Note: the PDK is modified. The flow below ran on ASAP7 with modified .lib files, in which the cells' delays, pin capacitances and power were randomly rescaled. The results are therefore not those of the original ASAP7. The other PDK files (.lef, .gds, wire RC) are unchanged.

==> config.mk <==
export PLATFORM = asap7
export DESIGN_NAME = interval_timer
export DESIGN_NICKNAME = d
export VERILOG_FILES = /design/src/rtl/interval_timer.sv
export SDC_FILE = /design/constraint.sdc
export NUM_CORES = 1
export LEC_CHECK = 0
export BUFFER_PORTS_ARGS = -buffer_cell BUFx4_ASAP7_75t_R
export CAP_MARGIN = 20
export CORE_UTILIZATION = 35
export CORNER = WC
export DETAILED_ROUTE_END_ITERATION = 8
export GPL_ROUTABILITY_DRIVEN = 1
export PLACE_DENSITY_LB_ADDON = 0.25
export SETUP_SLACK_MARGIN = 2.0
export SYNTH_ARGS = -nofsm -noshare
export SYNTH_HDL_FRONTEND = slang
export SYNTH_SLANG_ARGS = --single-unit
export WC_NLDM_LIB_FILES = /design/modified/asap7sc7p5t_AO_RVT_SS_nldm_211120.lib /design/modified/asap7sc7p5t_INVBUF_RVT_SS_nldm_220122.lib /design/modified/asap7sc7p5t_OA_RVT_SS_nldm_211120.lib /design/modified/asap7sc7p5t_SIMPLE_RVT_SS_nldm_211120.lib /design/modified/asap7sc7p5t_SEQ_RVT_SS_nldm_220123.lib
==> constraint.sdc <==
# times in ps, capacitances in fF
create_clock -name clk -period 820 [get_ports clk]
set_clock_uncertainty 20 [all_clocks]
set_input_delay 41 -clock clk [delete_from_list [all_inputs] [get_ports clk]]
set_output_delay 41 -clock clk [all_outputs]
set_load 2 [all_outputs]
==> src/rtl/interval_timer.sv <==
// Programmable down-counting interval timer: prescaler-driven tick, one-shot or
// periodic reload, registered expire pulse and sticky interrupt.
module interval_timer #(
    parameter int unsigned PRESCALE_LIMIT = 1000,
    parameter int unsigned WIDTH          = 32,
    parameter int unsigned DEFAULT_PERIOD = 0
) (
    input  logic             clk,
    input  logic             rst,
    input  logic             cfg_we,
    input  logic [WIDTH-1:0] cfg_period,
    input  logic             cfg_mode,
    input  logic             start,
    input  logic             stop,
    input  logic             irq_ack,
    output logic             running,
    output logic [WIDTH-1:0] count,
    output logic             expire,
    output logic             irq
);

    localparam int unsigned PW = $clog2(PRESCALE_LIMIT);
    localparam logic [PW-1:0] PRESC_MAX = PW'(PRESCALE_LIMIT - 1);

    typedef enum logic {
        IDLE = 1'b0,
        RUN  = 1'b1
    } state_t;

    state_t           state_q, state_d;
    logic [PW-1:0]    presc_q, presc_d;
    logic [WIDTH-1:0] count_q, count_d;
    logic [WIDTH-1:0] period_q, period_d;
    logic             mode_q, mode_d;
    logic             running_q, running_d;
    logic             expire_q, expire_d;
    logic             irq_q, irq_d;

    logic in_run;
    logic tick;
    logic period_ok;
    logic reload;
    logic advance;
    logic expiry;

    // Event decode; stop outranks start, and both outrank the tick.
    always_comb begin
        in_run    = (state_q == RUN);
        tick      = in_run && (presc_q == PRESC_MAX);
        period_ok = (period_q != '0);
        reload    = start && !stop && period_ok;
        advance   = tick && !stop && !start;
        expiry    = advance && (count_q == WIDTH'(1));
    end

    // State register
    always_ff @(posedge clk or posedge rst) begin
        if (rst) begin
            state_q <= IDLE;
        end else begin
            state_q <= state_d;
        end
    end

    // Next-state logic
    always_comb begin
        state_d = state_q;
        if (stop) begin
            state_d = IDLE;
        end else if (start) begin
            state_d = period_ok ? RUN : IDLE;
        end else if (expiry && !mode_q) begin
            state_d = IDLE;
        end
    end

    // Prescaler, down counter and config register next values
    always_comb begin
        presc_d  = presc_q;
        count_d  = count_q;
        period_d = period_q;
        mode_d   = mode_q;

        if (stop || start) begin
            presc_d = '0;
            if (reload) begin
                count_d = period_q;
            end
        end else if (in_run) begin
            presc_d = tick ? '0 : presc_q + PW'(1);
            if (advance) begin
                if (count_q > WIDTH'(1)) begin
                    count_d = count_q - WIDTH'(1);
                end else if (expiry) begin
                    count_d = mode_q ? period_q : '0;
                end
            end
        end

        // A start in the same cycle as cfg_we already consumed the old values above.
        if (cfg_we) begin
            period_d = cfg_period;
            mode_d   = cfg_mode;
        end
    end

    // Output logic
    always_comb begin
        running_d = (state_d == RUN);
        expire_d  = expiry;
        irq_d     = expiry || (irq_q && !irq_ack);
    end

    // Datapath and output registers
    always_ff @(posedge clk or posedge rst) begin
        if (rst) begin
            presc_q   <= '0;
            count_q   <= '0;
            period_q  <= WIDTH'(DEFAULT_PERIOD);
            mode_q    <= 1'b0;
            running_q <= 1'b0;
            expire_q  <= 1'b0;
            irq_q     <= 1'b0;
        end else begin
            presc_q   <= presc_d;
            count_q   <= count_d;
            period_q  <= period_d;
            mode_q    <= mode_d;
            running_q <= running_d;
            expire_q  <= expire_d;
            irq_q     <= irq_d;
        end
    end

    assign running = running_q;
    assign count   = count_q;
    assign expire  = expire_q;
    assign irq     = irq_q;

endmodule

==> asap7_excerpts/config.mk <==
# From asap7/config.mk (excerpt)
# A value set with ?= is a default, which the design's own settings replace.
export DONT_USE_CELLS          = *x1p*_ASAP7* *xp*_ASAP7*
export DONT_USE_CELLS          += SDF* ICG*
export IO_PLACER_H             ?= M4
export IO_PLACER_V             ?= M5
export PLACE_DENSITY ?= 0.60
export MIN_ROUTING_LAYER       ?= M2
export MIN_CLK_ROUTING_LAYER   ?= M4
export MAX_ROUTING_LAYER       ?= M7
==> asap7_excerpts/tech.lef <==
# From asap7/lef/asap7_tech_1x_201209.lef (excerpt)
LAYER M1
  TYPE ROUTING ;
  DIRECTION VERTICAL ;
  PITCH 0.036 ;
  WIDTH 0.018 ;
END M1
LAYER M2
  TYPE ROUTING ;
  DIRECTION HORIZONTAL ;
  WIDTH 0.018 ;
  PITCH 0.045 0.036 ;
END M2
LAYER M3
  TYPE ROUTING ;
  DIRECTION VERTICAL ;
  PITCH 0.036 ;
  WIDTH 0.018 ;
END M3
LAYER M4
  TYPE ROUTING ;
  DIRECTION HORIZONTAL ;
  PITCH 0.048 ;
  WIDTH 0.024 ;
END M4
LAYER M5
  TYPE ROUTING ;
  DIRECTION VERTICAL ;
  PITCH 0.048 ;
  WIDTH 0.024 ;
END M5
LAYER M6
  TYPE ROUTING ;
  DIRECTION HORIZONTAL ;
  PITCH 0.064 ;
  WIDTH 0.032 ;
END M6
LAYER M7
  TYPE ROUTING ;
  DIRECTION VERTICAL ;
  PITCH 0.064 ;
  WIDTH 0.032 ;
  TYPE ROUTING ;
  DIRECTION VERTICAL ;
END M7
# From asap7/lef/asap7sc7p5t_28_R_1x_220121a.lef (excerpt)
SITE asap7sc7p5t
  CLASS CORE ;
  SIZE 0.054 BY 0.270 ;
END asap7sc7p5t
==> asap7_excerpts/setRC.tcl <==
# From asap7/setRC.tcl (excerpt)
# Resistance in kohm and capacitance in fF, per um of wire. Final timing uses extracted values instead.
set_layer_rc -layer M2 -resistance 4.62311E-02 -capacitance 1.84542E-01
set_layer_rc -layer M3 -resistance 3.63251E-02 -capacitance 1.53955E-01
set_layer_rc -layer M4 -resistance 2.03083E-02 -capacitance 1.89434E-01
set_layer_rc -layer M5 -resistance 1.93005E-02 -capacitance 1.71593E-01
set_layer_rc -layer M6 -resistance 1.18619E-02 -capacitance 1.76146E-01
set_layer_rc -layer M7 -resistance 1.25311E-02 -capacitance 1.47030E-01
set_wire_rc -signal -resistance 3.23151E-02 -capacitance 1.73323E-01
set_wire_rc -clock -resistance 5.13971E-02 -capacitance 1.44549E-01
==> asap7_excerpts/modified/cells.lib <==
/* Modified .lib (not the original ASAP7 values) */
/* An excerpt, not the whole library; the values are the modified ones that the flow read. Cells:
   for some kinds of gate, the type with the most instances after synthesis. Some cells of the worst
   setup path after layout are included. Some of that path's arcs have their delay table, with only
   the index points near the path's slews and loads. The other tables are samples, cut to their
   first index points. Units and nominal conditions, the same in each file, are given once. Other
   cells, attributes and tables are omitted. */
/* /design/modified/asap7sc7p5t_AO_RVT_SS_nldm_211120.lib (modified) */
library (asap7sc7p5t_AO_RVT_SS_nldm_211120) {
  delay_model : table_lookup;
  capacitive_load_unit (1,ff);
  leakage_power_unit : "1pW";
  time_unit : "1ps";
  voltage_unit : "1V";
  nom_voltage : 0.63;
  lu_table_template (delay_template_7x7_x1) {
    variable_1 : input_net_transition;
    variable_2 : total_output_net_capacitance;
  }
  cell (AO22x2_ASAP7_75t_R) {
    area : 0.1458;
    leakage_power () {
      value : 5322.17;
    }
    pin (Y) {
      direction : output;
      function : "(A1 * A2) + (B1 * B2)";
      timing () {
        related_pin : "A1";
        timing_sense : positive_unate;
        timing_type : combinational;
        cell_rise (delay_template_7x7_x1) {
          index_1 ("5, 10");
          index_2 ("1.44, 2.88, 5.76");
          values ( \
            "25.4418, 30.2369, 38.4918", \
            "26.5226, 31.3165, 39.5726" \
          );
        }
      }
    }
    pin (A1) {
      direction : input;
      capacitance : 0.400209;
      rise_capacitance : 0.400209;
      fall_capacitance : 0.398913;
    }
    pin (A2) {
      direction : input;
      capacitance : 0.43927;
      rise_capacitance : 0.436212;
      fall_capacitance : 0.43927;
    }
    pin (B1) {
      direction : input;
      capacitance : 0.428669;
      rise_capacitance : 0.428669;
      fall_capacitance : 0.423297;
    }
    pin (B2) {
      direction : input;
      capacitance : 0.461984;
      rise_capacitance : 0.461984;
      fall_capacitance : 0.461747;
    }
  }
}
/* /design/modified/asap7sc7p5t_INVBUF_RVT_SS_nldm_220122.lib (modified) */
library (asap7sc7p5t_INVBUF_RVT_SS_nldm_211120) {
  lu_table_template (delay_template_7x7_x1) {
    variable_1 : input_net_transition;
    variable_2 : total_output_net_capacitance;
  }
  power_lut_template (power_template_7x7_x1) {
    variable_1 : input_transition_time;
    variable_2 : total_output_net_capacitance;
  }
  cell (BUFx6f_ASAP7_75t_R) {
    area : 0.1458;
    leakage_power () {
      value : 10183.9;
    }
    pin (Y) {
      direction : output;
      function : "A";
      timing () {
        related_pin : "A";
        timing_sense : positive_unate;
        timing_type : combinational;
        cell_rise (delay_template_7x7_x1) {
          index_1 ("5, 10");
          index_2 ("2.88, 5.76");
          values ( \
            "23.4082, 27.7263", \
            "25.5764, 29.968" \
          );
        }
      }
      internal_power () {
        related_pin : "A";
        rise_power (power_template_7x7_x1) {
          index_1 ("5, 10");
          index_2 ("2.88, 5.76, 11.52");
          values ( \
            "0.373737, 0.389643, 0.404512", \
            "0.36936, 0.384944, 0.400004" \
          );
        }
      }
    }
    pin (A) {
      direction : input;
      capacitance : 0.928969;
      rise_capacitance : 0.928969;
      fall_capacitance : 0.927957;
    }
  }
  cell (INVx1_ASAP7_75t_R) {
    area : 0.04374;
    leakage_power () {
      value : 1499.17;
    }
    pin (Y) {
      direction : output;
      function : "!A";
      timing () {
        related_pin : "A";
        timing_sense : negative_unate;
        timing_type : combinational;
        cell_rise (delay_template_7x7_x1) {
          index_1 ("5, 10, 20");
          index_2 ("0.72, 1.44");
          values ( \
            "6.7565, 9.94384", \
            "7.95974, 11.1691", \
            "10.3428, 13.6196" \
          );
        }
      }
      internal_power () {
        related_pin : "A";
        rise_power (power_template_7x7_x1) {
          index_1 ("5, 10, 20");
          index_2 ("0.72, 1.44, 2.88");
          values ( \
            "0.0824554, 0.0837283, 0.0846332", \
            "0.0800983, 0.0819127, 0.0829793", \
            "0.0773975, 0.0786519, 0.0799886" \
          );
        }
      }
    }
    pin (A) {
      direction : input;
      capacitance : 0.61928;
      rise_capacitance : 0.61928;
      fall_capacitance : 0.61858;
    }
  }
}
/* /design/modified/asap7sc7p5t_OA_RVT_SS_nldm_211120.lib (modified) */
library (asap7sc7p5t_OA_RVT_SS_nldm_211120) {
  lu_table_template (delay_template_7x7_x1) {
    variable_1 : input_net_transition;
    variable_2 : total_output_net_capacitance;
  }
  cell (OA21x2_ASAP7_75t_R) {
    area : 0.10206;
    leakage_power () {
      value : 5415.63;
    }
    pin (Y) {
      direction : output;
      function : "(A1 * B) + (A2 * B)";
      timing () {
        related_pin : "A2";
        timing_sense : positive_unate;
        timing_type : combinational;
        cell_rise (delay_template_7x7_x1) {
          index_1 ("160, 320");
          index_2 ("1.44, 2.88, 5.76");
          values ( \
            "61.4752, 67.1461, 77.3025", \
            "78.9747, 85.4879, 95.8162" \
          );
        }
        cell_fall (delay_template_7x7_x1) {
          index_1 ("20, 40, 80");
          index_2 ("23.04, 46.08");
          values ( \
            "93.93, 147.702", \
            "99.6192, 153.37", \
            "110.255, 163.899" \
          );
        }
      }
    }
    pin (A1) {
      direction : input;
      capacitance : 0.533525;
      rise_capacitance : 0.528664;
      fall_capacitance : 0.533525;
    }
    pin (A2) {
      direction : input;
      capacitance : 0.564641;
      rise_capacitance : 0.564641;
      fall_capacitance : 0.563831;
    }
    pin (B) {
      direction : input;
      capacitance : 0.552872;
      rise_capacitance : 0.552872;
      fall_capacitance : 0.546569;
    }
  }
}
/* /design/modified/asap7sc7p5t_SIMPLE_RVT_SS_nldm_211120.lib (modified) */
library (asap7sc7p5t_SIMPLE_RVT_SS_nldm_211120) {
  lu_table_template (delay_template_7x7_x1) {
    variable_1 : input_net_transition;
    variable_2 : total_output_net_capacitance;
  }
  cell (AND4x1_ASAP7_75t_R) {
    area : 0.10206;
    leakage_power () {
      value : 2351.78;
    }
    pin (Y) {
      direction : output;
      function : "(A * B * C * D)";
      timing () {
        related_pin : "A";
        timing_sense : positive_unate;
        timing_type : combinational;
        cell_rise (delay_template_7x7_x1) {
          index_1 ("5, 10, 20");
          index_2 ("0.72, 1.44");
          values ( \
            "37.2236, 43.4123", \
            "38.2101, 44.3769", \
            "40.4397, 46.6118" \
          );
        }
      }
    }
    pin (A) {
      direction : input;
      capacitance : 0.530939;
      rise_capacitance : 0.530307;
      fall_capacitance : 0.530939;
    }
    pin (B) {
      direction : input;
      capacitance : 0.490503;
      rise_capacitance : 0.490503;
      fall_capacitance : 0.482047;
    }
    pin (C) {
      direction : input;
      capacitance : 0.487017;
      rise_capacitance : 0.487017;
      fall_capacitance : 0.477089;
    }
    pin (D) {
      direction : input;
      capacitance : 0.505422;
      rise_capacitance : 0.505422;
      fall_capacitance : 0.49421;
    }
  }
  cell (NAND2x1_ASAP7_75t_R) {
    area : 0.08748;
    leakage_power () {
      value : 1376.87;
    }
    pin (Y) {
      direction : output;
      function : "(!A) + (!B)";
      timing () {
        related_pin : "A";
        timing_sense : negative_unate;
        timing_type : combinational;
        cell_rise (delay_template_7x7_x1) {
          index_1 ("5, 10, 20");
          index_2 ("0.72, 1.44, 2.88");
          values ( \
            "15.3981, 20.2807, 29.84", \
            "17.0895, 22.0139, 31.613", \
            "20.7286, 25.6232, 35.2225" \
          );
        }
      }
    }
    pin (A) {
      direction : input;
      capacitance : 1.06363;
      rise_capacitance : 1.06363;
      fall_capacitance : 1.02628;
    }
    pin (B) {
      direction : input;
      capacitance : 1.06311;
      rise_capacitance : 1.063;
      fall_capacitance : 1.06311;
    }
  }
  cell (NOR2x1_ASAP7_75t_R) {
    area : 0.08748;
    leakage_power () {
      value : 2164.05;
    }
    pin (Y) {
      direction : output;
      function : "(!A * !B)";
      timing () {
        related_pin : "B";
        timing_sense : negative_unate;
        timing_type : combinational;
        cell_rise (delay_template_7x7_x1) {
          index_1 ("80, 160");
          index_2 ("11.52, 23.04");
          values ( \
            "78.6435, 133.421", \
            "98.1623, 152.921" \
          );
        }
      }
    }
    pin (A) {
      direction : input;
      capacitance : 1.05303;
      rise_capacitance : 1.02266;
      fall_capacitance : 1.05303;
    }
    pin (B) {
      direction : input;
      capacitance : 1.07033;
      rise_capacitance : 1.07033;
      fall_capacitance : 1.0684;
    }
  }
  cell (OR2x2_ASAP7_75t_R) {
    area : 0.08748;
    pin (Y) {
      direction : output;
      function : "(A) + (B)";
      timing () {
        related_pin : "B";
        timing_sense : positive_unate;
        timing_type : combinational;
        cell_fall (delay_template_7x7_x1) {
          index_1 ("20, 40, 80");
          index_2 ("1.44, 2.88, 5.76, 11.52");
          values ( \
            "37.6311, 42.7083, 51.0614, 65.6957", \
            "43.6851, 48.7222, 57.0311, 71.5852", \
            "53.2835, 58.546, 67.1273, 81.8507" \
          );
        }
      }
    }
    pin (A) {
      direction : input;
      capacitance : 0.473034;
      rise_capacitance : 0.464643;
      fall_capacitance : 0.473034;
    }
    pin (B) {
      direction : input;
      capacitance : 0.486821;
      rise_capacitance : 0.486821;
      fall_capacitance : 0.485815;
    }
  }
  cell (OR3x1_ASAP7_75t_R) {
    area : 0.08748;
    leakage_power () {
      value : 2595.76;
    }
    pin (Y) {
      direction : output;
      function : "(A) + (B) + (C)";
      timing () {
        related_pin : "C";
        timing_sense : positive_unate;
        timing_type : combinational;
        cell_fall (delay_template_7x7_x1) {
          index_1 ("20, 40, 80, 160");
          index_2 ("1.44, 2.88");
          values ( \
            "50.2565, 59.014", \
            "53.8116, 62.5393", \
            "59.7439, 68.684", \
            "67.9768, 77.3739" \
          );
        }
      }
    }
    pin (A) {
      direction : input;
      capacitance : 0.549179;
      rise_capacitance : 0.549179;
      fall_capacitance : 0.548439;
    }
    pin (B) {
      direction : input;
      capacitance : 0.510903;
      rise_capacitance : 0.504309;
      fall_capacitance : 0.510903;
    }
    pin (C) {
      direction : input;
      capacitance : 0.511424;
      rise_capacitance : 0.50249;
      fall_capacitance : 0.511424;
    }
  }
  cell (TIEHIx1_ASAP7_75t_R) {
    area : 0.04374;
    leakage_power () {
      value : 2.5166;
    }
    pin (H) {
      direction : output;
      function : "1";
    }
  }
  cell (XNOR2x2_ASAP7_75t_R) {
    area : 0.16038;
    leakage_power () {
      value : 7215.91;
    }
    pin (Y) {
      direction : output;
      function : "(A * B) + (!A * !B)";
      timing () {
        related_pin : "A";
        timing_sense : positive_unate;
        timing_type : combinational;
        when : "B";
        cell_rise (delay_template_7x7_x1) {
          index_1 ("5, 10");
          index_2 ("1.44, 2.88, 5.76");
          values ( \
            "29.9701, 35.5011, 45.0577", \
            "31.2139, 36.7468, 46.3043" \
          );
        }
      }
    }
    pin (A) {
      direction : input;
      capacitance : 1.0285;
      rise_capacitance : 1.02757;
      fall_capacitance : 1.0285;
    }
    pin (B) {
      direction : input;
      capacitance : 0.979022;
      rise_capacitance : 0.979022;
      fall_capacitance : 0.881959;
    }
  }
}
/* /design/modified/asap7sc7p5t_SEQ_RVT_SS_nldm_220123.lib (modified) */
library (asap7sc7p5t_SEQ_RVT_SS_nldm_220123) {
  lu_table_template (delay_template_7x7) {
    variable_1 : input_net_transition;
    variable_2 : total_output_net_capacitance;
  }
  power_lut_template (passive_power_template_7x1) {
    variable_1 : input_transition_time;
  }
  cell (DFFASRHQNx1_ASAP7_75t_R) {
    area : 0.37908;
    leakage_power () {
      value : 4965.44;
    }
    pin (QN) {
      direction : output;
      function : "IQN";
      timing () {
        related_pin : "CLK";
        timing_sense : non_unate;
        timing_type : rising_edge;
        cell_fall (delay_template_7x7) {
          index_1 ("20, 40, 80");
          index_2 ("1.44, 2.88, 5.76");
          values ( \
            "68.5654, 78.7918, 93.5842", \
            "73.5365, 83.7698, 98.5522", \
            "81.4939, 91.728, 106.525" \
          );
        }
      }
    }
    pin (CLK) {
      direction : input;
      capacitance : 0.420963;
      rise_capacitance : 0.420963;
      fall_capacitance : 0.420394;
      internal_power () {
        when : "(!D * !RESETN * !SETN * !QN)";
        rise_power (passive_power_template_7x1) {
          index_1 ("5, 10");
          values ( \
            "0.191041, 0.189626" \
          );
        }
      }
    }
    pin (D) {
      direction : input;
      capacitance : 0.511977;
      rise_capacitance : 0.511977;
      fall_capacitance : 0.506042;
    }
    pin (RESETN) {
      direction : input;
      capacitance : 0.682904;
      rise_capacitance : 0.682904;
      fall_capacitance : 0.680034;
    }
    pin (SETN) {
      direction : input;
      capacitance : 0.995618;
      rise_capacitance : 0.995618;
      fall_capacitance : 0.995123;
    }
    ff (IQN,IQNN) {
      clear : "!SETN";
      clocked_on : "CLK";
      next_state : "!D";
      preset : "!RESETN";
    }
  }
}
(results with the modified .lib)
# Cells and area after synthesis, for the excerpt's cell types
# synth_cells_by_type
lib_cell,n,area_um2
INVx1,107,4.680
DFFASRHQNx1,78,29.568
OA21x2,42,4.287
NAND2x1,38,3.324
OR3x1,37,3.237
BUFx6f,34,4.957
AO22x2,26,3.791
AND4x1,26,2.654
NOR2x1,21,1.837
OR2x2,7,0.612
XNOR2x2,2,0.321
TIEHIx1,1,0.044
other types (17),132,13.676
total,551,72.987

# Cell delays on the worst setup path of the routed design
# Loads are pin plus wire capacitance. Wire resistance can move a delay away from a plain table lookup.
# layout_path_start
path_kind,flip-flop to flip-flop
launch_clk_at_ps,105.0
# layout_arcs
lib_cell,pins,edges,input_wire_delay_ps,input_transition_ps,fanout,load_cap_fF,arc_delay_ps,t_out_ps
DFFASRHQNx1,CLK to QN,rise to fall,0.0,42.7,8,5.57,97.9,202.9
OR3x1,C to Y,fall to fall,0.3,62.9,3,2.51,63.7,266.8
OR2x2,B to Y,fall to fall,0.2,36.9,5,3.90,50.5,317.6
OR3x2,C to Y,fall to fall,0.5,30.0,6,4.48,68.8,386.9
OA21x2,A2 to Y,fall to fall,0.8,39.4,33,23.30,91.9,479.5
NOR2x1,B to Y,fall to rise,14.1,139.9,32,20.81,136.0,629.7
OA21x2,A2 to Y,rise to rise,1.9,240.8,1,0.74,67.4,699.0
# layout_capture
arrival_time_ps,699.0
required_time_ps,884.8
setup_slack_ps,185.8

(results with the modified .lib)
==> metrics.md <==
| Metric | Value |
|---|---|
| First-pass GRT wire length | 2.46 mm |
| Max-cap viol count | 0 |
| CTS tree | built |
| Number of sinks on the clock net | 78 |
| PwrDens | around 2300 nW/um^2 |
| Iter 0 DRT Violations | 141 |
| Critical Path, Cell by Cell | OR3x1 -> OR2x2 -> OR3x2 -> OA21x2 -> NOR2x1 -> OA21x2 |
| Filler cells | 1,048 |
| Main synth FF type | DFFASRHQNx1 |
| Yosys top cell by area | DFFASRHQNx1 |
| CP Depth | 6 |
| CP Capture Type | register |
| IO Port Bufs | 73 |
| Worst hold path class | primary input to asynchronous set/reset pin |
| Number of global-route vias before repair | 4,935 |
| Pins over their slew limit | 0 |
| FF+latch area | 29.6 sq um |
| Synth top area cells | DFFASRHQNx1 41%, BUFx6f 6.8%, INVx1 6.4% |
| Final Hold Viols | 0 |
| Flops & latches, synth | approximately 80 |
| # DRC | 0 |
| DR vias | 5,545 |
| Final Cycle Share | 0.773 |
| Worst path arrival time | 699 ps |
| Most frequent CP cell | OA21x2 |
| Part of the power in registers | 0.424 |
| IR drop worst, VDD | 0.770 mV |
| Die X | 16.4 um |
| Area Overhead vs Synth | 19.4% |
| Critical path's largest stage delay | 136 ps |
| Proportion of layout cells with a drive suffix above 1 | 0.357 |
| CP delay by family, top | simple AND/OR/NAND/NOR gates |
| FFs w/ async S/R, synth | 1.00 |
| Setup CP Type | register to register |
| Most common cell after layout, fill and taps aside | INVx1 |
| H-tree Lvls | 3 |
| Final core occ | 0.424 |
| Setup crit start kind | register |
| Total Power | ~0.00020 W |
| Root Driver | BUFx4 |
| Crit path max-delay cell type | NOR2x1 |
| Slew margin rel. | 0.238 |
| Leakage | about 1400 nW |
| Main combinational cell family by area after synthesis | simple AND/OR/NAND/NOR gates |
| TritonCTS Buffers | 9 |
| Final wirelength | ~1.6 mm |
| Drt first pass iters | 4 |
| Post-synthesis adder-cell area fraction | 0 |
| # setup viols final | 0 |
| Crit path time final | approximately 630 ps |
| Sequential share of the synthesized area | 0.405 |
| DR vias/cell | 6.60 |
| Gr ovfl total | 0 |
| Row cnt | 53 |
| Distinct cell type count after synthesis | 29 |
| Total GRT Usage | 0.0725 |
| Status | completed |
| Commonest non-fill, non-tap cells in the layout | 106 x INVx1, 82 x BUFx4, 78 x DFFASRHQNx1, 78 x TIEHIx1, 75 x BUFx2 |
| Fmax | 1580 MHz |
| ANT cells | 0 |
| Largest net degree at the start of global routing | 46 |
| NetSw | ~0.000074 W |
| Internal power | 0.000126 W |
| CP Max Fanout | 33 |
| RSZ-0062 raised after global routing | no |
| Nets | 768 |
| Initial Utilization | 0.355 |
| Synth Instances | roughly 550 |
| DP Wirelength | 1.16 mm |
| Clock network fraction of total power | 0.245 |
| Routed Antenna Nets | 0 |
| Area fraction in compound gates after synthesis | 0.196 |
| Comb pwr share | 0.331 |
| Buffer and inverter count on the worst path | 0 |
| Switching part of the total | 0.365 |
| Die span in y | 16.4 um |
| DR WL/cell | 1.87 um |
| Worst-Skew Late Latency | approximately 110 ps |
| Sum of negative setup slack | 0 ps |
| Mean post-synth cell area | between 0.1 and 0.15 sq um |
| Xor-xnor portion of the synthesized cell area | 0.00879 |
| Clock slew at reported path FFs | about 45 ps |
| Post-route setup slack | 186 ps |
| Area of the core | 206 sq um |
| I/O Pins | 74 |
| Simple-Gate Fraction of Synth Area | 0.230 |
| Max clock buf depth | 2 |
| RePlAce Congestion | 0.539 |
| Worst EP required | slightly below 900 ps |
| Post-Syn Area | around 73 sq um |
| Die Area | 270 sq um |
| Least-Margin Pin Slew | about 240 ps |
| Hold_ws | 3.69 ps |
| Footprint of the multi-input gates | roughly 32 sq um |
| Resized Gates After CTS | 0 |
| R2R depth | 6 |
| Place WS | 208 ps |
| Yosys top cell area share | 0.405 |
| Synth warnings | 1 |
[final timing paths]
kind / to / slack (ps) / from
worst max-delay path: count[12] / 186 / running
worst min-delay path: count[18] / 4 / rst
worst max register to register: count[12] / 186 / running
worst min register to register: irq / 51 / irq
max in group asynchronous: count[29] / 575 / rst
min in group clk: presc_q[4] / 9 / stop
[final cells by class]
| type | count | area share |
|---|---|---|
| multi-input cells | 305 | 0.364 |
| flip-flops and latches | 78 | 0.339 |
| repair buffers | 150 | 0.151 |
| inverters | 107 | 0.0539 |
| tie cells | 78 | 0.0391 |
| well taps | 106 | 0.0355 |
| clock buffers | 11 | 0.0122 |
| clock inverters | 5 | 0.00468 |
[sequential cells by signal, summed over array words and instances (netlist names)]
| name | flops |
|---|---|
| mode_q | 1 |
| presc_q | 10 |
| count | 32 |
| running | 1 |
| expire | 1 |
| period_q | 32 |
| irq | 1 |
[cells in the mapped netlist, drive strengths merged (6+ instances only)]
| master | n |
|---|---|
| AO21 | 6 |
| NOR2 | 21 |
| INV | 107 |
| AND5 | 12 |
| OR3 | 38 |
| OR2 | 7 |
| AO22 | 39 |
| AND4 | 26 |
| BUF | 60 |
| AND3 | 24 |
| AOI21 | 10 |
| OA21 | 42 |
| DFFASRHQN | 78 |
| AND2 | 12 |
| NAND2 | 38 |
| AO32 | 16 |
[worst min-delay path, cell delays in order]
cell   delay [ps]
BUFx2          26
BUFx4          43
INVx2          53
[through the flow]
stage / instances / area, sq um
after floorplan: 628 / 76.4
after CTS: 826 / 86.1
after global placement: 750 / 80.2
after global routing: 840 / 87.2
final: 840 / 87.2
after detailed placement: 750 / 80.2
[kinds of logic (layout without fill, tap and decap cells)]
group,after synthesis,count (layout)
and+or+nand+nor,182,182
xor gates and xnor gates,4,4
AOI/OAI and AO/OA,119,119
buffers and inverters,167,273
DFF,78,78
other,1,78
[timing repair]
action	CTS	global route
hold endpoints to repair	74	13
setup buffers	0	0
hold buffers	60	13
[power by group through the flow]
stage / Clock [W] / Sequential [W] / Combinational, W
5_1_grt: 0.0000537 / 0.0000862 / 0.0000704
3_3_place_gp: 0 / 0.0000868 / 0.0000621
3_5_place_dp: 0 / 0.0000870 / 0.0000627
2_1_floorplan: 0 / 0.0000841 / 0.0000582
4_1_cts: 0.0000503 / 0.0000852 / 0.0000663
6_report: 0.0000493 / 0.0000854 / 0.0000666
[layer usage]
metal,global-route usage,routed length [um],vias up
M7,0,0,-
M5,0.0230,52,0
M3,0.141,759,308
M6,0,0,0
M1,-,-,2117
M2,0.173,634,3071
M4,0.0196,127,49
(Power assumes the default switching activity.)
